This run uses the ASAP7 PDK with modified .lib files. The gates' delay, capacitance and power values were changed, so the results differ from those of the original ASAP7. The other PDK files (.lef, .gds, wire RC) are unchanged.

**src/rtl/spi_pkg.sv**
```systemverilog
// spi_pkg: shared state encoding, phase constants and default timing for the spi_ctrl link.
package spi_pkg;
  typedef enum logic [2:0] {IDLE, TX_START, TX_END, GAP1, RX_START, RX_END, CHECK, ABORT} state_t;
  localparam logic MODE_TX = 1'b0;
  localparam logic MODE_RX = 1'b1;
  localparam int TIMER_W = 20;
  localparam int SPI_CLK_DIV = 200;
  localparam int GAP_CYCLES_DEF = 5 * SPI_CLK_DIV;
  localparam int TIMEOUT_CYCLES_DEF = 65535;
  localparam int RETRY_MAX_DEF = 3;
  localparam int AUTO_PERIOD_DEF = 5000000;
  function automatic logic [7:0] sat_inc(input logic [7:0] v);
    return v == 8'hFF ? v : v + 8'd1;
  endfunction
endpackage

```
**src/rtl/sync_2ff.sv**
```systemverilog
// sync_2ff: generic 1-bit two-flop synchroniser with asynchronous active-low reset.
module sync_2ff (
  input  logic clk,
  input  logic rst_n,
  input  logic d,
  output logic q
);
  logic meta;
  always_ff @(posedge clk or negedge rst_n)
    if (!rst_n) {q, meta} <= 2'b00;
    else {q, meta} <= {meta, d};
endmodule

```
**src/rtl/spi_link_sequencer.sv**
```systemverilog
// spi_link_sequencer: write-then-read handshake sequencer for spi_ctrl with retry,
// per-state timeout abort and link health reporting.
module spi_link_sequencer
  import spi_pkg::*;
#(
  parameter int GAP_CYCLES     = GAP_CYCLES_DEF,
  parameter int TIMEOUT_CYCLES = TIMEOUT_CYCLES_DEF,
  parameter int RETRY_MAX      = RETRY_MAX_DEF,
  parameter int AUTO_PERIOD    = AUTO_PERIOD_DEF
) (
  input  logic       clk,
  input  logic       rst_n,
  input  logic       start,
  input  logic       auto_mode,
  input  logic       cs_n,
  input  logic       receive_status,
  output logic       spi_tx_en,
  output logic       spi_rx_en,
  output logic       mode_select,
  output logic       busy,
  output logic       link_ok,
  output logic [7:0] err_count,
  output logic       timeout_flag
);
  localparam int AW = $clog2(AUTO_PERIOD + 1);
  state_t state, state_d;
  logic [TIMER_W-1:0] timer;
  logic [AW-1:0] auto_timer;
  logic [2:0] retry;
  logic rs_s, launch, timed_out, gap_done, pass, fail, retry_ok;

  sync_2ff u_rs_sync (.clk(clk), .rst_n(rst_n), .d(receive_status), .q(rs_s));

  assign launch = start || (auto_mode && auto_timer == AW'(AUTO_PERIOD - 1));
  assign timed_out = timer == TIMER_W'(TIMEOUT_CYCLES - 1);
  assign gap_done = timer == TIMER_W'(GAP_CYCLES - 1);
  assign pass = state == CHECK && rs_s;
  assign fail = (state == CHECK && !rs_s) || (state == ABORT && gap_done);
  assign retry_ok = retry < 3'(RETRY_MAX);
  assign busy = state != IDLE;

  always_comb begin
    state_d = state;
    case (state)
      IDLE:     state_d = launch ? TX_START : IDLE;
      TX_START: state_d = !cs_n ? TX_END : timed_out ? ABORT : TX_START;
      TX_END:   state_d = cs_n ? GAP1 : timed_out ? ABORT : TX_END;
      GAP1:     state_d = gap_done ? RX_START : GAP1;
      RX_START: state_d = !cs_n ? RX_END : timed_out ? ABORT : RX_START;
      RX_END:   state_d = cs_n ? CHECK : timed_out ? ABORT : RX_END;
      CHECK:    state_d = (rs_s || !retry_ok) ? IDLE : TX_START;
      ABORT:    state_d = gap_done ? (retry_ok ? TX_START : IDLE) : ABORT;
      default:  state_d = IDLE;
    endcase
  end

  // Enables and mode are registered from the next state so they switch cleanly with it.
  always_ff @(posedge clk or negedge rst_n)
    if (!rst_n) begin
      state        <= IDLE;
      timer        <= '0;
      auto_timer   <= '0;
      retry        <= '0;
      err_count    <= '0;
      link_ok      <= 1'b0;
      timeout_flag <= 1'b0;
      spi_tx_en    <= 1'b0;
      spi_rx_en    <= 1'b0;
      mode_select  <= MODE_TX;
    end else begin
      state        <= state_d;
      timer        <= state_d != state ? '0 : timer + 1'b1;
      auto_timer   <= (state == IDLE && state_d == IDLE && auto_mode) ? auto_timer + 1'b1 : '0;
      retry        <= (pass || (fail && !retry_ok)) ? '0 : fail ? retry + 1'b1 : retry;
      err_count    <= fail ? sat_inc(err_count) : err_count;
      link_ok      <= pass ? 1'b1 : (fail && !retry_ok) ? 1'b0 : link_ok;
      timeout_flag <= state_d == ABORT ? 1'b1 : (state == IDLE && start) ? 1'b0 : timeout_flag;
      spi_tx_en    <= state_d == TX_START || state_d == TX_END;
      spi_rx_en    <= state_d == RX_START || state_d == RX_END;
      mode_select  <= state_d == TX_START ? MODE_TX : state_d == RX_START ? MODE_RX : mode_select;
    end
endmodule

```
**config.mk**
```make
export PLATFORM = asap7
export DESIGN_NAME = spi_link_sequencer
export DESIGN_NICKNAME = d
export VERILOG_FILES = /design/src/rtl/spi_pkg.sv /design/src/rtl/sync_2ff.sv /design/src/rtl/spi_link_sequencer.sv
export SDC_FILE = /design/constraint.sdc
export NUM_CORES = 1
export LEC_CHECK = 0
export BC_NLDM_LIB_FILES = /design/modified/asap7sc7p5t_AO_RVT_FF_nldm_211120.lib /design/modified/asap7sc7p5t_INVBUF_RVT_FF_nldm_220122.lib /design/modified/asap7sc7p5t_OA_RVT_FF_nldm_211120.lib /design/modified/asap7sc7p5t_SIMPLE_RVT_FF_nldm_211120.lib /design/modified/asap7sc7p5t_SEQ_RVT_FF_nldm_220123.lib
export BUFFER_PORTS_ARGS = -buffer_cell BUFx2_ASAP7_75t_R
export CAP_MARGIN = 30
export CORE_ASPECT_RATIO = 1.75
export CORE_MARGIN = 3
export CORE_UTILIZATION = 40
export CORNER = BC
export CTS_CLUSTER_SIZE = 14
export DETAILED_ROUTE_END_ITERATION = 12
export GPL_TIMING_DRIVEN = 0
export SLEW_MARGIN = 25
export SYNTH_ARGS = -nofsm -noshare
export SYNTH_HDL_FRONTEND = slang
export SYNTH_SLANG_ARGS = --single-unit
export TNS_END_PERCENT = 20
```
**constraint.sdc**
```tcl
# times in ps, capacitances in fF
create_clock -name clk -period 255 [get_ports clk]
set_input_delay 25.5 -clock clk [delete_from_list [all_inputs] [get_ports clk]]
set_output_delay 25.5 -clock clk [all_outputs]
set_load 0.5 [all_outputs]
```
**asap7_excerpts/config.mk**
```make
# From asap7/config.mk (excerpt)
# A value set with ?= is a default, which the design's own settings replace.
export DONT_USE_CELLS          = *x1p*_ASAP7* *xp*_ASAP7*
export DONT_USE_CELLS          += SDF* ICG*
export IO_PLACER_H             ?= M4
export IO_PLACER_V             ?= M5
export MIN_ROUTING_LAYER       ?= M2
export MIN_CLK_ROUTING_LAYER   ?= M4
export MAX_ROUTING_LAYER       ?= M7
```
**asap7_excerpts/tech.lef**
```lef
# From asap7/lef/asap7_tech_1x_201209.lef (excerpt)
LAYER M1
  TYPE ROUTING ;
  DIRECTION VERTICAL ;
  PITCH 0.036 ;
  WIDTH 0.018 ;
END M1
LAYER M2
  TYPE ROUTING ;
  DIRECTION HORIZONTAL ;
  WIDTH 0.018 ;
  PITCH 0.045 0.036 ;
END M2
LAYER M3
  TYPE ROUTING ;
  DIRECTION VERTICAL ;
  PITCH 0.036 ;
  WIDTH 0.018 ;
END M3
LAYER M4
  TYPE ROUTING ;
  DIRECTION HORIZONTAL ;
  PITCH 0.048 ;
  WIDTH 0.024 ;
END M4
LAYER M5
  TYPE ROUTING ;
  DIRECTION VERTICAL ;
  PITCH 0.048 ;
  WIDTH 0.024 ;
END M5
LAYER M6
  TYPE ROUTING ;
  DIRECTION HORIZONTAL ;
  PITCH 0.064 ;
  WIDTH 0.032 ;
END M6
LAYER M7
  TYPE ROUTING ;
  DIRECTION VERTICAL ;
  PITCH 0.064 ;
  WIDTH 0.032 ;
  TYPE ROUTING ;
  DIRECTION VERTICAL ;
END M7
# From asap7/lef/asap7sc7p5t_28_R_1x_220121a.lef (excerpt)
SITE asap7sc7p5t
  CLASS CORE ;
  SIZE 0.054 BY 0.270 ;
END asap7sc7p5t
```
**asap7_excerpts/setRC.tcl**
```tcl
# From asap7/setRC.tcl (excerpt)
# kohm/um and fF/um, for estimates until the routed wires are extracted.
set_layer_rc -layer M2 -resistance 4.62311E-02 -capacitance 1.84542E-01
set_layer_rc -layer M3 -resistance 3.63251E-02 -capacitance 1.53955E-01
set_layer_rc -layer M4 -resistance 2.03083E-02 -capacitance 1.89434E-01
set_layer_rc -layer M5 -resistance 1.93005E-02 -capacitance 1.71593E-01
set_layer_rc -layer M6 -resistance 1.18619E-02 -capacitance 1.76146E-01
set_layer_rc -layer M7 -resistance 1.25311E-02 -capacitance 1.47030E-01
set_wire_rc -signal -resistance 3.23151E-02 -capacitance 1.73323E-01
set_wire_rc -clock -resistance 5.13971E-02 -capacitance 1.44549E-01
```
**asap7_excerpts/modified/cells.lib**
```liberty
/* modified .lib: these are not the original PDK's values */
/* An excerpt, not the whole library; the values are the modified ones that the flow read. It holds,
   for a selection of cell families, the type with the most instances after synthesis of run 1. It
   also covers part of the worst setup path after synthesis of run 1. Delay tables are given for
   some arcs of that path, cut to the rows and columns near its slews and loads. Further tables are
   examples, with their first few index points only. All files have the units and conditions of the
   first. Everything else is left out. */
/* /design/modified/asap7sc7p5t_AO_RVT_FF_nldm_211120.lib (modified) */
library (asap7sc7p5t_AO_RVT_FF_nldm_211120) {
  delay_model : table_lookup;
  capacitive_load_unit (1,ff);
  leakage_power_unit : "1pW";
  time_unit : "1ps";
  voltage_unit : "1V";
  nom_voltage : 0.77;
  lu_table_template (delay_template_7x7_x1) {
    variable_1 : input_net_transition;
    variable_2 : total_output_net_capacitance;
  }
  cell (AO21x1_ASAP7_75t_R) {
    area : 0.08748;
    leakage_power () {
      value : 35.2665;
    }
    pin (Y) {
      direction : output;
      function : "(A1 * A2) + (B)";
    }
    pin (A1) {
      direction : input;
      capacitance : 0.80601;
      rise_capacitance : 0.80601;
      fall_capacitance : 0.795076;
    }
    pin (A2) {
      direction : input;
      capacitance : 0.824425;
      rise_capacitance : 0.824425;
      fall_capacitance : 0.824201;
    }
    pin (B) {
      direction : input;
      capacitance : 0.824802;
      rise_capacitance : 0.814863;
      fall_capacitance : 0.824802;
    }
  }
  cell (AO21x2_ASAP7_75t_R) {
    area : 0.10206;
    pin (Y) {
      direction : output;
      function : "(A1 * A2) + (B)";
      timing () {
        related_pin : "A1";
        timing_sense : positive_unate;
        timing_type : combinational;
        cell_rise (delay_template_7x7_x1) {
          index_1 ("20, 40");
          index_2 ("2.88, 5.76");
          values ( \
            "24.818, 30.1766", \
            "28.0176, 33.4855" \
          );
        }
      }
    }
    pin (A1) {
      direction : input;
      capacitance : 0.805526;
      rise_capacitance : 0.805526;
      fall_capacitance : 0.796779;
    }
    pin (A2) {
      direction : input;
      capacitance : 0.826225;
      rise_capacitance : 0.826127;
      fall_capacitance : 0.826225;
    }
    pin (B) {
      direction : input;
      capacitance : 0.826554;
      rise_capacitance : 0.817201;
      fall_capacitance : 0.826554;
    }
  }
}
/* /design/modified/asap7sc7p5t_INVBUF_RVT_FF_nldm_220122.lib (modified) */
library (asap7sc7p5t_INVBUF_RVT_FF_nldm_211120) {
  lu_table_template (delay_template_7x7_x1) {
    variable_1 : input_net_transition;
    variable_2 : total_output_net_capacitance;
  }
  cell (BUFx2_ASAP7_75t_R) {
    area : 0.0729;
    leakage_power () {
      value : 36.531;
    }
    pin (Y) {
      direction : output;
      function : "A";
    }
    pin (A) {
      direction : input;
      capacitance : 0.663598;
      rise_capacitance : 0.663598;
      fall_capacitance : 0.663212;
    }
  }
  cell (BUFx6f_ASAP7_75t_R) {
    area : 0.1458;
    pin (Y) {
      direction : output;
      function : "A";
      timing () {
        related_pin : "A";
        timing_sense : positive_unate;
        timing_type : combinational;
        cell_rise (delay_template_7x7_x1) {
          index_1 ("10, 20");
          index_2 ("5.76, 11.52, 23.04");
          values ( \
            "15.0231, 18.0516, 23.6603", \
            "17.6801, 20.7217, 26.3644" \
          );
        }
      }
    }
    pin (A) {
      direction : input;
      capacitance : 1.53313;
      rise_capacitance : 1.53313;
      fall_capacitance : 1.52906;
    }
  }
  cell (INVx1_ASAP7_75t_R) {
    area : 0.04374;
    leakage_power () {
      value : 18.2651;
    }
    pin (Y) {
      direction : output;
      function : "!A";
      timing () {
        related_pin : "A";
        timing_sense : negative_unate;
        timing_type : combinational;
        cell_rise (delay_template_7x7_x1) {
          index_1 ("5, 10, 20");
          index_2 ("0.72, 1.44, 2.88");
          values ( \
            "4.58177, 6.32393, 9.73535", \
            "5.88563, 7.80744, 11.2035", \
            "7.73084, 10.2836, 14.3061" \
          );
        }
      }
    }
    pin (A) {
      direction : input;
      capacitance : 0.950365;
      rise_capacitance : 0.950312;
      fall_capacitance : 0.950365;
    }
  }
}
/* /design/modified/asap7sc7p5t_OA_RVT_FF_nldm_211120.lib (modified) */
library (asap7sc7p5t_OA_RVT_FF_nldm_211120) {
  lu_table_template (delay_template_7x7_x1) {
    variable_1 : input_net_transition;
    variable_2 : total_output_net_capacitance;
  }
  cell (OAI21x1_ASAP7_75t_R) {
    area : 0.11664;
    leakage_power () {
      value : 41.2086;
    }
    pin (Y) {
      direction : output;
      function : "(!A1 * !A2) + (!B)";
      timing () {
        related_pin : "A1";
        timing_sense : negative_unate;
        timing_type : combinational;
        cell_rise (delay_template_7x7_x1) {
          index_1 ("5, 10, 20");
          index_2 ("0.72, 1.44, 2.88");
          values ( \
            "8.38651, 10.494, 14.5717", \
            "10.0425, 12.1169, 16.2071", \
            "12.8061, 15.372, 19.7533" \
          );
        }
      }
    }
    pin (A1) {
      direction : input;
      capacitance : 1.44988;
      rise_capacitance : 1.44988;
      fall_capacitance : 1.43316;
    }
    pin (A2) {
      direction : input;
      capacitance : 1.26234;
      rise_capacitance : 1.2608;
      fall_capacitance : 1.26234;
    }
    pin (B) {
      direction : input;
      capacitance : 1.6133;
      rise_capacitance : 1.61258;
      fall_capacitance : 1.6133;
    }
  }
}
/* /design/modified/asap7sc7p5t_SIMPLE_RVT_FF_nldm_211120.lib (modified) */
library (asap7sc7p5t_SIMPLE_RVT_FF_nldm_250407) {
  lu_table_template (delay_template_7x7) {
    variable_1 : input_net_transition;
    variable_2 : total_output_net_capacitance;
  }
  power_lut_template (power_template_7x7) {
    variable_1 : input_transition_time;
    variable_2 : total_output_net_capacitance;
  }
  cell (AND3x1_ASAP7_75t_R) {
    area : 0.08748;
    cell_leakage_power : 24.5033;
    leakage_power () {
      value : 24.5033;
    }
    pin (Y) {
      direction : output;
      function : "(A * B * C)";
      internal_power () {
        related_pin : "C";
        rise_power (power_template_7x7) {
          index_1 ("5, 10");
          index_2 ("0.72, 1.44");
          values ( \
            "0.354882, 0.36452", \
            "0.344418, 0.353952" \
          );
        }
      }
    }
    pin (A) {
      direction : input;
      capacitance : 0.744787;
      rise_capacitance : 0.743761;
      fall_capacitance : 0.744787;
    }
    pin (B) {
      direction : input;
      capacitance : 0.69819;
      rise_capacitance : 0.69819;
      fall_capacitance : 0.685455;
    }
    pin (C) {
      direction : input;
      capacitance : 0.735775;
      rise_capacitance : 0.735775;
      fall_capacitance : 0.722165;
    }
  }
  cell (AND4x2_ASAP7_75t_R) {
    area : 0.11664;
    pin (Y) {
      direction : output;
      function : "(A * B * C * D)";
      timing () {
        related_pin : "B";
        timing_sense : positive_unate;
        timing_type : combinational;
        cell_rise (delay_template_7x7) {
          index_1 ("5, 10, 20, 40");
          index_2 ("1.44, 2.88, 5.76");
          values ( \
            "27.0939, 30.6216, 36.3797", \
            "28.1107, 31.6446, 37.3945", \
            "30.2837, 33.8111, 39.556", \
            "34.333, 37.9267, 43.7343" \
          );
        }
      }
    }
    pin (A) {
      direction : input;
      capacitance : 0.748807;
      rise_capacitance : 0.747576;
      fall_capacitance : 0.748807;
    }
    pin (B) {
      direction : input;
      capacitance : 0.699552;
      rise_capacitance : 0.699552;
      fall_capacitance : 0.687096;
    }
    pin (C) {
      direction : input;
      capacitance : 0.696958;
      rise_capacitance : 0.696958;
      fall_capacitance : 0.684099;
    }
    pin (D) {
      direction : input;
      capacitance : 0.717172;
      rise_capacitance : 0.717172;
      fall_capacitance : 0.703233;
    }
  }
  cell (NAND2x1_ASAP7_75t_R) {
    area : 0.08748;
    cell_leakage_power : 53.3066;
    leakage_power () {
      value : 53.3066;
    }
    pin (Y) {
      direction : output;
      function : "(!A) + (!B)";
      timing () {
        related_pin : "A";
        timing_sense : negative_unate;
        timing_type : combinational;
        cell_rise (delay_template_7x7) {
          index_1 ("5, 10");
          index_2 ("0.72, 1.44, 2.88");
          values ( \
            "10.0039, 12.5868, 17.6076", \
            "12.1182, 14.7166, 19.7716" \
          );
        }
      }
      internal_power () {
        related_pin : "B";
        rise_power (power_template_7x7) {
          index_1 ("5, 10");
          index_2 ("0.72, 1.44");
          values ( \
            "0.271942, 0.29732", \
            "0.248027, 0.270045" \
          );
        }
      }
    }
    pin (A) {
      direction : input;
      capacitance : 1.20846;
      rise_capacitance : 1.20846;
      fall_capacitance : 1.17075;
    }
    pin (B) {
      direction : input;
      capacitance : 1.21022;
      rise_capacitance : 1.20841;
      fall_capacitance : 1.21022;
    }
  }
  cell (NOR2x1_ASAP7_75t_R) {
    area : 0.08748;
    cell_leakage_power : 24.3126;
    leakage_power () {
      value : 24.3126;
    }
    pin (Y) {
      direction : output;
      function : "(!A * !B)";
      timing () {
        related_pin : "A";
        timing_sense : negative_unate;
        timing_type : combinational;
        cell_rise (delay_template_7x7) {
          index_1 ("5, 10, 20");
          index_2 ("0.72, 1.44, 2.88");
          values ( \
            "8.58054, 10.9695, 15.642", \
            "10.1218, 12.587, 17.2829", \
            "12.1074, 15.0466, 20.2645" \
          );
        }
      }
    }
    pin (A) {
      direction : input;
      capacitance : 0.99139;
      rise_capacitance : 0.958003;
      fall_capacitance : 0.99139;
    }
    pin (B) {
      direction : input;
      capacitance : 1.00481;
      rise_capacitance : 1.00481;
      fall_capacitance : 1.00303;
    }
  }
  cell (OR3x1_ASAP7_75t_R) {
    area : 0.08748;
    cell_leakage_power : 39.3156;
    leakage_power () {
      value : 39.3156;
    }
    pin (Y) {
      direction : output;
      function : "(A) + (B) + (C)";
      timing () {
        related_pin : "A";
        timing_sense : positive_unate;
        timing_type : combinational;
        cell_rise (delay_template_7x7) {
          index_1 ("5, 10, 20");
          index_2 ("0.72, 1.44");
          values ( \
            "8.88712, 10.7388", \
            "10.1391, 11.9931", \
            "11.8491, 13.7299" \
          );
        }
      }
    }
    pin (A) {
      direction : input;
      capacitance : 0.62101;
      rise_capacitance : 0.62101;
      fall_capacitance : 0.619844;
    }
    pin (B) {
      direction : input;
      capacitance : 0.582528;
      rise_capacitance : 0.571387;
      fall_capacitance : 0.582528;
    }
    pin (C) {
      direction : input;
      capacitance : 0.613955;
      rise_capacitance : 0.601505;
      fall_capacitance : 0.613955;
    }
  }
  cell (TIEHIx1_ASAP7_75t_R) {
    area : 0.04374;
    cell_leakage_power : 0.328641;
    leakage_power () {
      value : 0.328641;
    }
    pin (H) {
      direction : output;
      function : "1";
    }
  }
  cell (XOR2x2_ASAP7_75t_R) {
    area : 0.16038;
    cell_leakage_power : 124.599;
    leakage_power () {
      value : 124.599;
    }
    pin (Y) {
      direction : output;
      function : "(A * !B) + (!A * B)";
      timing () {
        related_pin : "A";
        timing_sense : non_unate;
        timing_type : combinational;
        cell_rise (delay_template_7x7) {
          index_1 ("5, 10");
          index_2 ("1.44, 2.88, 5.76");
          values ( \
            "35.9105, 39.9295, 46.771", \
            "38.1916, 42.217, 49.0572" \
          );
        }
      }
    }
    pin (A) {
      direction : input;
      capacitance : 1.25474;
      rise_capacitance : 1.15759;
      fall_capacitance : 1.25474;
    }
    pin (B) {
      direction : input;
      capacitance : 1.36299;
      rise_capacitance : 1.36299;
      fall_capacitance : 1.35475;
    }
  }
}
/* /design/modified/asap7sc7p5t_SEQ_RVT_FF_nldm_220123.lib (modified) */
library (asap7sc7p5t_SEQ_RVT_FF_nldm_220123) {
  lu_table_template (delay_template_7x7) {
    variable_1 : input_net_transition;
    variable_2 : total_output_net_capacitance;
  }
  power_lut_template (passive_power_template_7x1) {
    variable_1 : input_transition_time;
  }
  cell (DFFASRHQNx1_ASAP7_75t_R) {
    area : 0.37908;
    leakage_power () {
      value : 143.003;
    }
    pin (QN) {
      direction : output;
      function : "IQN";
      timing () {
        related_pin : "CLK";
        timing_sense : non_unate;
        timing_type : rising_edge;
        cell_rise (delay_template_7x7) {
          index_1 ("5, 10");
          index_2 ("2.88, 5.76");
          values ( \
            "52.7882, 63.8211", \
            "54.5301, 65.5607" \
          );
        }
      }
    }
    pin (CLK) {
      direction : input;
      capacitance : 0.588688;
      rise_capacitance : 0.588688;
      fall_capacitance : 0.588461;
      internal_power () {
        when : "(!D * !RESETN * !SETN * !QN)";
        rise_power (passive_power_template_7x1) {
          index_1 ("5, 10, 20");
          values ( \
            "0.230805, 0.227465, 0.224231" \
          );
        }
      }
    }
    pin (D) {
      direction : input;
      capacitance : 0.729412;
      rise_capacitance : 0.729412;
      fall_capacitance : 0.725998;
    }
    pin (RESETN) {
      direction : input;
      capacitance : 0.939404;
      rise_capacitance : 0.939404;
      fall_capacitance : 0.936355;
    }
    pin (SETN) {
      direction : input;
      capacitance : 1.36242;
      rise_capacitance : 1.35967;
      fall_capacitance : 1.36242;
    }
    ff (IQN,IQNN) {
      clear : "!SETN";
      clocked_on : "CLK";
      next_state : "!D";
      preset : "!RESETN";
    }
  }
}
```
Results with the modified .lib:
==> Cells and area after synthesis of run 1, for the excerpt's cell types <==
{ "synth_cell_usage": {"columns": ["cell_type", "count", "area_um2"], "rows": [
  ["DFFASRHQNx1", 64, 24.261],
  ["AND3x1", 35, 3.062],
  ["INVx1", 30, 1.312],
  ["NAND2x1", 24, 2.100],
  ["OR3x1", 17, 1.487],
  ["OAI21x1", 14, 1.633],
  ["NOR2x1", 13, 1.137],
  ["AND4x2", 12, 1.400],
  ["XOR2x2", 11, 1.764],
  ["BUFx2", 7, 0.510],
  ["AO21x1", 5, 0.437],
  ["BUFx6f", 3, 0.437],
  ["AO21x2", 2, 0.204],
  ["TIEHIx1", 1, 0.044],
  ["types not in the excerpt (29)", 102, 12.510],
  ["total", 340, 52.298]
]} }

==> Worst setup path after synthesis of run 1, arc by arc <==
No wires, ideal clock.
{ "synth_launch": {"kind": "reg-to-reg", "launch_clock_arrival_ps": 0.0} }
{ "synth_path_arcs": {"columns": ["cell_type", "arc", "edge_in_out", "input_transition_ps", "load_cap_fF", "cell_delay_ps", "t_out_ps"], "rows": [
  ["DFFASRHQNx1", "CLK to QN", "rise to rise", 0.0, 4.98, 59.1, 59.1],
  ["AND4x1", "A to Y", "rise to rise", 44.9, 1.18, 31.5, 90.5],
  ["AND5x2", "D to Y", "rise to rise", 15.0, 3.30, 36.3, 126.9],
  ["AO21x2", "A2 to Y", "rise to rise", 19.3, 6.15, 32.5, 159.3],
  ["AO21x2", "A1 to Y", "rise to rise", 27.5, 3.92, 28.0, 187.3],
  ["AO31x2", "A1 to Y", "rise to rise", 19.7, 3.07, 27.1, 214.4],
  ["BUFx6f", "A to Y", "rise to rise", 19.1, 7.02, 18.1, 232.5],
  ["AND4x2", "B to Y", "rise to rise", 11.1, 0.73, 26.6, 259.1]
]} }
{ "synth_capture": {"t_arrival_ps": 259.1, "required_time_ps": 237.9, "slack_ps": -21.2} }

Results with the modified .lib:
==> reports/qor.csv, run 1 <==
stage,metric,value,unit
routing,Routed Antenna Nets,0,
grt,Total GRT Usage,4.06,%
critical_path,Worst setup EP type,register,
placed_design,GPL Wtd Cong,0.546,
critical_path,Setup CP Type,register to register,
critical_path,nature of the critical path startpoint,register,
finish,most frequent cells in the layout,"DFFASRHQNx1 (64), TIEHIx1 (64), AND3x1 (33)",
sta,Final Hold Fails,0,
pwr,power per cell area,6450,nW/um^2
run_status,status,finished with violations,
sta,measured slew at the worst slew-check pin,57.5,ps
sta,Worst slew margin,82.0,%
sta,Setup-failing EPs final,44,
floorplan,core box area,128,um^2
floorplan,die footprint,309,um^2
floorplan,Die W,14.6,um
yosys,Synth Instances,340,
finish,multi-input logic area,25.9,um^2
finish,FF+latch area,24.3,um^2
sta,crit path time final,276,ps
routing,DR vias,3591,
finish,share of layout cells above drive strength 1,34.3,%
sta,fin crit share,108,%
placed_design,DP Cell Count,534,
clock_tree,clock tree root buffer cell,BUFx4,
finish,# diodes,0,
placed_design,HPWL after DPL,768,um
finish,Fill cells,674,
grt,Overflow after GRT,0,
critical_path,CP Max Fanout,10,
yosys,synthesized area per cell,0.154,um^2
grt,first-pass GRT wire length,1650,um
sta,Fmax,3620,MHz
pwr,P_leak,0.0186,uW
yosys,post-synthesis sequential area ratio,46.4,%
routing,drt total wl,1030,um
grt,vias in the first global route,3485,
clock_tree,clock latency on the worst-skew pair,51,ps
clock_tree,H-tree Lvls,3,
sta,setup ws final,-21.0,ps
sta,clk_skew,4.26,ps
clock_tree,CTS clock-pin slew for the worst setup and hold paths,18,ps
yosys,Cell variety after synth,43,
yosys,Seq cells post-synth,64,
floorplan,Initial Utilization,41.0,%
routing,initial DRC count,70,
sta,fin. max-slew vios,0,
clock_tree,clk buf depth,2,
finish,area growth from synthesis to layout,22.9,%
routing,wire per inst,1.81,um
finish,Layout Nets,462,
pwr,maximum vdd drop,3.31,mV
yosys,top_reg_cell synth,DFFASRHQNx1,
grt,largest net degree at the start of global routing,27,
yosys,Post-synth ARST share,100,%
floorplan,IO Count,20,
job,max-cap viol count,0,
run_status,violated checks,negative setup slack,
pwr,"Power, Total",414,uW
routing,drt pass-1 iters,4,
clock_tree,number of buffers created by CTS,9,
routing,DR vias/cell,6.30,
finish,fin cells,570,
floorplan,placement row count,55,
placed_design,IO buf count,19,
sta,RSZ-0062 raised after global routing,true,
routing,Remaining DRCs,0,
floorplan,Die H,21.1,um
clock_tree,CTS tree,built,
critical_path,crit path DAT,310,ps
yosys,Mapped Area,52.3,um^2
critical_path,Worst Path Required,289,ps
yosys,Yosys warning count,1,
placed_design,DP Worst Slack,-32.8,ps
clock_tree,CTS Sinks,64,
worst_hold_path,Hold Path Class,primary input to async pin,
[registers in the layout (all words and copies together) (netlist names)]
register,flops
auto_timer,23
timer,20
err_count,8
retry,3
state,3
link_ok,1
mode_select,1
spi_rx_en,1
spi_tx_en,1
timeout_flag,1
u_rs_sync.meta,1
u_rs_sync.q,1
[path summary, 6_finish.rpt]
check	startpoint	to	slack, ps	depth (start not counted)
setup reg to reg	timer[3]	timer[18]	-21	8
hold / removal	rst_n	timer[3]	3	3
max in group asynchronous	rst_n	auto_timer[5]	222	3
min in group clk	receive_status	u_rs_sync.meta	11	4
setup / recovery	timer[3]	timer[18]	-21	8
hold reg to reg	u_rs_sync.meta	u_rs_sync.q	36	1
[timing repair]
item | CTS | global route
setup buffers | 16 | 0
pin swaps | 23 | 4
resized for setup | 16 | 1
endpoints found under the setup margin | 50 | 47
endpoints found under the hold margin | 15 | 0
hold buffers | 5 | 0
[critical path: stages (launching register included)]
cell,delay (ps)
DFFASRHQNx1,52
BUFx3,18
AND4x1,26
AND5x2,38
AO21x2,26
AO21x2,24
AO31x2,26
BUFx6f,19
AND4x2,28
[layer usage]
metal  wire [um]  share of wire (%)  global-route usage (%)  up-vias
M4            65                6.3                    1.36       32
M2           329                 32                    6.95     2042
M3           601                 58                    9.67      141
M7             0                  0                       0        -
M5            33                3.2                    1.41        0
M6             0                  0                       0        0
M1             -                  -                       -     1376
[cells by family after synthesis]
logic type	synth area share (%)
other	0.0836
and+or+nand+nor	31.7
DFF	46.4
AOI/OAI and AO/OA	11.2
xor gates and xnor gates	5.55
buffers and inverters	5.10
[area by class of cell]
class,count,share of cell area [%]
Sequential cell,64,37.7
Inverter,31,2.15
Buffer,14,2.20
Timing Repair Buffer,42,5.99
Tie cell,64,4.35
Multi-Input combinational cell,230,40.3
Clock buffer,12,1.97
Clock inverter,3,0.295
Tap cell,110,4.99
[synthesized netlist by cell type, types with 4 or more instances]
| cell | instances | area [um^2] |
|---|---|---|
| AND2x2 | 14 | 1.22 |
| AND3x1 | 35 | 3.06 |
| AND4x1 | 11 | 1.12 |
| AND4x2 | 12 | 1.40 |
| AND5x1 | 4 | 0.467 |
| AO21x1 | 5 | 0.437 |
| BUFx2 | 7 | 0.510 |
| BUFx3 | 4 | 0.350 |
| DFFASRHQNx1 | 64 | 24.3 |
| INVx1 | 30 | 1.31 |
| NAND2x1 | 24 | 2.10 |
| NOR2x1 | 13 | 1.14 |
| OAI21x1 | 14 | 1.63 |
| OR2x2 | 7 | 0.612 |
| OR3x1 | 17 | 1.49 |
| OR3x4 | 4 | 0.525 |
| OR4x1 | 14 | 1.43 |
| OR5x1 | 5 | 0.583 |
| XNOR2x2 | 6 | 0.962 |
| XOR2x2 | 11 | 1.76 |
[where the power goes]
part / total, uW / switching, uW / internal, uW
clock: 239 / 156 / 82.4
sequential: 149 / 0.375 / 149
combinational: 26.8 / 21.9 / 4.90
[stage by stage]
| step | hold slack (ps) | cell area (um^2) | TNS [ps] | util [%] |
|---|---|---|---|---|
| final | 2.65 | 64.3 | -526 | 50.4 |
| after global routing | 0.716 | 64.3 | -784 | 50.4 |
| after CTS | 0.620 | 64.2 | -501 | 50.4 |
| after detailed placement | 26.5 | 60.4 | -848 | 47.4 |
| after global placement | 26.1 | 59.8 | -868 | 46.9 |
| after floorplan | 6.23 | 55.2 | -312 | - |
No activity file was read; power rests on OpenSTA's default activity.
==> run 2, diff against run 1 <==
Settings changed: BUFFER_PORTS_ARGS -buffer_cell BUFx2_ASAP7_75t_R to default, DONT_BUFFER_PORTS from default to 1.
Results with the modified .lib:
==> run 2 against run 1 <==
  * Maximum frequency grew 0.78%
  * Sequential power hardly changed
  * The run still ends with negative setup slack unresolved
  * Final area grew 0.27%
  * Total power grew 7.8%
  * Setup slack improved by 2.1 ps
  * Core utilization grew 0.14 points
  * Clock skew is 0.62 ps lower
==> reports/qor.csv, run 2 (synthesis results as in run 1) <==
stage,metric,value,unit,change
sta,Setup-failing EPs final,30,,-32%
floorplan,die footprint,309,um^2,unchanged
worst_hold_path,Hold Path Class,primary input to register,,
critical_path,Worst setup EP type,register,,
sta,setup ws final,-18.9,ps,+2.15 ps
clock_tree,CTS tree,built,,
sta,TNS Setup,-386,ps,+140 ps
finish,share of layout cells above drive strength 1,34.8,%,+0.50 points
sta,Fmax,3650,MHz,+0.78%
finish,# diodes,0,,unchanged
run_status,status,finished with violations,,
clock_tree,CTS Sinks,64,,unchanged
pwr,power per cell area,6930,nW/um^2,+7.6%
placed_design,IO buf count,0,,-19
placed_design,HPWL after DPL,740,um,-3.7%
finish,most frequent cells in the layout,"DFFASRHQNx1 (64), TIEHIx1 (64), BUFx3 (39)",,
finish,Finished Core Util,50.6,%,+0.14 points
critical_path,crit path DAT,309,ps,about the same
sta,clk_skew,3.64,ps,-0.623 ps
job,max-cap viol count,0,,unchanged
sta,measured slew at the worst slew-check pin,188,ps,+131 ps
routing,Remaining DRCs,0,,unchanged
floorplan,placement row count,55,,unchanged
floorplan,Initial Utilization,41.0,%,unchanged
placed_design,DP Cell Count,513,,-3.9%
grt,largest net degree at the start of global routing,46,,+70%
routing,Routed Antenna Nets,0,,unchanged
clock_tree,clock latency on the worst-skew pair,51,ps,about the same
run_status,violated checks,negative setup slack,,
clock_tree,number of buffers created by CTS,9,,unchanged
pwr,"Power, Total",447,uW,+7.8%
clock_tree,H-tree Lvls,3,,unchanged
routing,DR vias/cell,6.40,,+1.6%
critical_path,CP Max Fanout,5,,-5
routing,wire per inst,1.87,um,+3.7%
finish,Fill cells,691,,+2.5%
finish,fin cells,572,,+0.35%
finish,area growth from synthesis to layout,23.3,%,
routing,drt pass-1 iters,4,,unchanged
sta,fin crit share,107,%,-0.84 points
pwr,maximum vdd drop,2.64,mV,-20%
finish,Layout Nets,463,,+0.22%
grt,vias in the first global route,3534,,+1.4%
routing,DR vias,3663,,+2.0%
clock_tree,clk buf depth,2,,unchanged
grt,Total GRT Usage,4.23,%,+0.17 points
clock_tree,CTS clock-pin slew for the worst setup and hold paths,19,ps,about the same
placed_design,DP Worst Slack,-32.8,ps,-0.0782 ps
placed_design,GPL Wtd Cong,0.540,,-1.0%
floorplan,Die H,21.1,um,unchanged
pwr,P_leak,0.0191,uW,+3.0%
critical_path,nature of the critical path startpoint,register,,
critical_path,Setup CP Type,register to register,,
sta,fin. max-slew vios,0,,unchanged
grt,Overflow after GRT,0,,unchanged
finish,Reg with most FFs,auto_timer,,
grt,first-pass GRT wire length,1710,um,+3.5%
finish,largest registers,"auto_timer x23, timer x20, err_count x8",,
sta,Worst slew margin,41.2,%,-41 points
routing,drt total wl,1070,um,+4.1%
sta,RSZ-0062 raised after global routing,true,,
sta,crit path time final,274,ps,-2.15 ps
floorplan,Die W,14.6,um,unchanged
floorplan,IO Count,20,,unchanged
critical_path,Worst Path Required,290,ps,about the same
finish,Largest register FFs,23,,unchanged
floorplan,core box area,128,um^2,unchanged
clock_tree,clock tree root buffer cell,BUFx4,,
sta,Final Hold Fails,0,,unchanged
routing,initial DRC count,93,,+33%
-- run 2: final cells by class --
type	instances	area [um^2]	share of cell area, %
clock buffer	13	1.55	2.40
tie	64	2.80	4.34
inverter	31	1.39	2.15
clock inverter	3	0.233	0.362
tap	110	3.21	4.98
timing repair buffer	44	3.86	5.99
buffer	13	1.33	2.06
sequential	64	24.3	37.6
multi-input combinational	230	25.8	40.1
-- run 2: path summary, 6_finish.rpt --
kind | start | depth (start not counted) | endpoint | slack (ps)
min in group asynchronous | rst_n | 4 | timer[16] | 12
hold / removal | auto_mode | 3 | auto_timer[2] | 9
hold reg to reg | u_rs_sync.meta | 1 | u_rs_sync.q | 37
setup reg to reg | timer[3] | 8 | timer[16] | -19
max in group asynchronous | rst_n | 5 | timer[17] | 144
setup / recovery | timer[3] | 8 | timer[16] | -19
-- run 2: metrics by stage --
step / instance area [um^2] / hold slack [ps]
2_1_floorplan: 55.2 / 6.23
3_3_place_gp: 58.4 / 13.5
3_5_place_dp: 58.4 / 13.5
4_1_cts: 64.0 / 5.96
5_1_grt: 64.5 / 7.08
6_report: 64.5 / 9.14
-- run 2: worst max-delay path: stages, from the launching register on --
cell and delay (ps):
DFFASRHQNx1 53, BUFx3 18, AND4x1 26, AND5x2 31, AO21x2 26, AO21x2 24
AO31x2 31, BUFx6f 19, AND4x2 27
-- run 2: layer usage --
metal  vias up  track usage [%]  wire (um)
M7           -                0          0
M6           0                0          0
M5           0             1.61         35
M4          30             1.42         69
M3         151             9.89        629
M2        2104             7.33        338
M1        1378                -          -
-- run 2: power breakdown --
group | switching [uW] | internal [uW] | total, uW | leakage (uW)
Clock | 169 | 105 | 274 | 0.000607
Sequential | 0.373 | 149 | 149 | 0.00492
Combinational | 20.9 | 2.80 | 23.7 | 0.0136
Total | 190 | 257 | 447 | 0.0191
-- run 2: repair_timing --
| item | 4_1_cts | 5_1_grt |
|---|---|---|
| hold buffers | 10 | 0 |
| endpoints found under the hold margin | 66 | 0 |
| pin swaps | 16 | 10 |
| setup buffers | 27 | 5 |
| setup endpoints to repair | 50 | 52 |
| cloned | 2 | 0 |
==> run 3, diff against run 2 <==
Settings changed: GPL_TIMING_DRIVEN 0 to 1.
Results with the modified .lib:
==> run 3 against run 2 <==
  * Hold slack got worse by 0.36 ps
  * Global-route usage about the same
  * First-iteration DRC count increased by 13%
  * Count of clock-buffer cells in the layout unchanged
  * Clock power decreased by 12%
  * Critical endpoint is now timer[6]
  * Critical path depth decreased by 1
  * Maximum frequency increased by 3.2%
  * The flow still finishes with violations (negative setup slack)
==> reports/qor.csv, run 3 (synthesis results as in run 1) <==
stage,metric,value,unit,change
run_status,status,finished with violations,,
run_status,violated checks,negative setup slack,,
routing,initial DRC count,105,,+13%
finish,Reg with most FFs,auto_timer,,
clock_tree,CTS Sinks,64,,unchanged
sta,fin. max-slew vios,0,,unchanged
pwr,Seq pwr share,36.0,%,+2.7 points
finish,"commonest non-fill, non-tap cell in the layout",BUFx3,,
finish,# diodes,0,,unchanged
finish,Finished Core Util,52.4,%,+1.9 points
floorplan,IO Count,20,,unchanged
sta,fin crit share,104,%,-3.3 points
floorplan,Initial Utilization,41.0,%,unchanged
clock_tree,clock latency on the worst-skew pair,51,ps,about the same
routing,drt total wl,1080,um,+0.75%
pwr,maximum vdd drop,1.77,mV,-33%
routing,Routed Antenna Nets,0,,unchanged
sta,Final Hold Fails,0,,unchanged
clock_tree,clock tree root buffer cell,BUFx4,,
pwr,power per cell area,6200,nW/um^2,-11%
pwr,clock network power share,58.0,%,-3.4 points
sta,setup ws final,-10.3,ps,+8.51 ps
finish,Layout Nets,494,,+6.7%
critical_path,Worst setup EP type,register,,
finish,Fill cells,677,,-2.0%
grt,largest net degree at the start of global routing,65,,+41%
grt,first-pass GRT wire length,1700,um,-0.70%
routing,wire per inst,1.79,um,-4.4%
critical_path,CP Max Fanout,10,,+5
routing,WL M2,348,um,+3.0%
worst_hold_path,Hold Path Class,primary input to async pin,,
floorplan,core box area,128,um^2,unchanged
grt,vias in the first global route,3583,,+1.4%
sta,clk_skew,4.24,ps,+0.602 ps
routing,DR vias,3783,,+3.3%
floorplan,die footprint,309,um^2,unchanged
placed_design,IO buf count,0,,unchanged
finish,Largest register FFs,23,,unchanged
finish,most frequent cells in the layout,"BUFx3 (73), DFFASRHQNx1 (64), TIEHIx1 (64)",,
pwr,Logic pwr share,6.0,%,+0.7 points
pwr,"Power, Total",414,uW,-7.3%
sta,measured slew at the worst slew-check pin,85.8,ps,-102 ps
critical_path,Setup CP Type,register to register,,
routing,drt pass-1 iters,4,,unchanged
routing,Remaining DRCs,0,,unchanged
pwr,Power Internal,235,uW,-8.4%
critical_path,nature of the critical path startpoint,register,,
job,max-cap viol count,0,,unchanged
clock_tree,clk buf depth,2,,unchanged
sta,Setup-failing EPs final,19,,-37%
routing,M3 wire len,628,um,-0.16%
finish,largest registers,"auto_timer x23, timer x20, err_count x8",,
clock_tree,H-tree Lvls,3,,unchanged
routing,Routed M4 length,64,um,-7.2%
critical_path,Worst Path Required,289,ps,about the same
pwr,sw frac,43.2,%,+0.66 points
grt,Overflow after GRT,0,,unchanged
floorplan,placement row count,55,,unchanged
routing,DR vias/cell,6.27,,-2.0%
pwr,switching pwr,179,uW,-5.9%
sta,Worst slew margin,73.2,%,+32 points
floorplan,Die H,21.1,um,unchanged
placed_design,GPL Wtd Cong,0.561,,+3.9%
sta,Fmax,3770,MHz,+3.2%
clock_tree,number of buffers created by CTS,9,,unchanged
clock_tree,CTS tree,built,,
finish,share of layout cells above drive strength 1,38.1,%,+3.3 points
sta,RSZ-0062 raised after global routing,true,,
clock_tree,CTS clock-pin slew for the worst setup and hold paths,19,ps,about the same
placed_design,HPWL after DPL,786,um,+6.2%
sta,crit path time final,265,ps,-8.51 ps
floorplan,Die W,14.6,um,unchanged
pwr,P_leak,0.0208,uW,+8.9%
grt,Total GRT Usage,4.19,%,-0.036 points
critical_path,crit path DAT,300,ps,-9 ps
finish,area growth from synthesis to layout,27.8,%,
run 3: power groups by stage:
stage | sequential [uW] | combinational, uW | clock [uW]
floorplan | 154 | 11.5 | 0
global route | 149 | 27.0 | 254
global placement | 154 | 11.5 | 0
finish | 149 | 24.9 | 240
CTS | 149 | 21.7 | 243
detailed placement | 154 | 11.6 | 0
run 3: path summary, 6_finish.rpt:
check / from / to / slack, ps / cells past startpoint
max: timer[4] / timer[6] / -10 / 7
min: rst_n / err_count[2] / 9 / 4
max reg2reg: timer[4] / timer[6] / -10 / 7
min reg2reg: u_rs_sync.meta / u_rs_sync.q / 36 / 1
max in group asynchronous: rst_n / state[1] / 183 / 5
min in group clk: receive_status / u_rs_sync.meta / 10 / 4
run 3: area by class of cell:
class / count / area [um^2] / area share, %
sequential: 64 / 24.3 / 36.3
timing repair buffer: 88 / 8.09 / 12.1
tie: 64 / 2.80 / 4.19
clock inverter: 3 / 0.190 / 0.284
clock buffer: 13 / 1.30 / 1.94
multi-input combinational: 230 / 25.6 / 38.3
inverter: 31 / 1.39 / 2.07
tap: 110 / 3.21 / 4.80
run 3: through the flow:
step	setup TNS [ps]	setup WS, ps	hold WS (ps)	cell area (um^2)	std cells
floorplan	-312	-15.9	6.23	55.2	403
global placement	-222	-13.1	13.4	63.4	569
detailed placement	-228	-15.3	13.6	63.4	569
CTS	-157	-10.8	6.69	65.9	596
global route	-265	-16.0	7.49	66.8	603
finish	-133	-10.3	8.78	66.8	603
run 3: timing repair:
action | 4_1_cts | 5_1_grt
hold buffers | 6 | 4
endpoints found under the hold margin | 66 | 30
setup buffers | 4 | 2
gates cloned | 1 | 0
pin swaps | 14 | 7
gates resized for setup | 6 | 3
endpoints found under the setup margin | 27 | 31
run 3: critical path, cell delays in order (launching register included):
cell	delay, ps
DFFASRHQNx1	59
AND4x1	31
AND5x2	30
AO21x2	27
AO21x2	24
AO31x2	26
BUFx6f	19
AND4x2	28
run 3: routing by layer:
layer	global-route usage, %	part of all wire, %
M7	0	0
M5	1.49	3.6
M6	0	0
M3	9.95	58
M4	1.38	5.9
M2	7.21	32
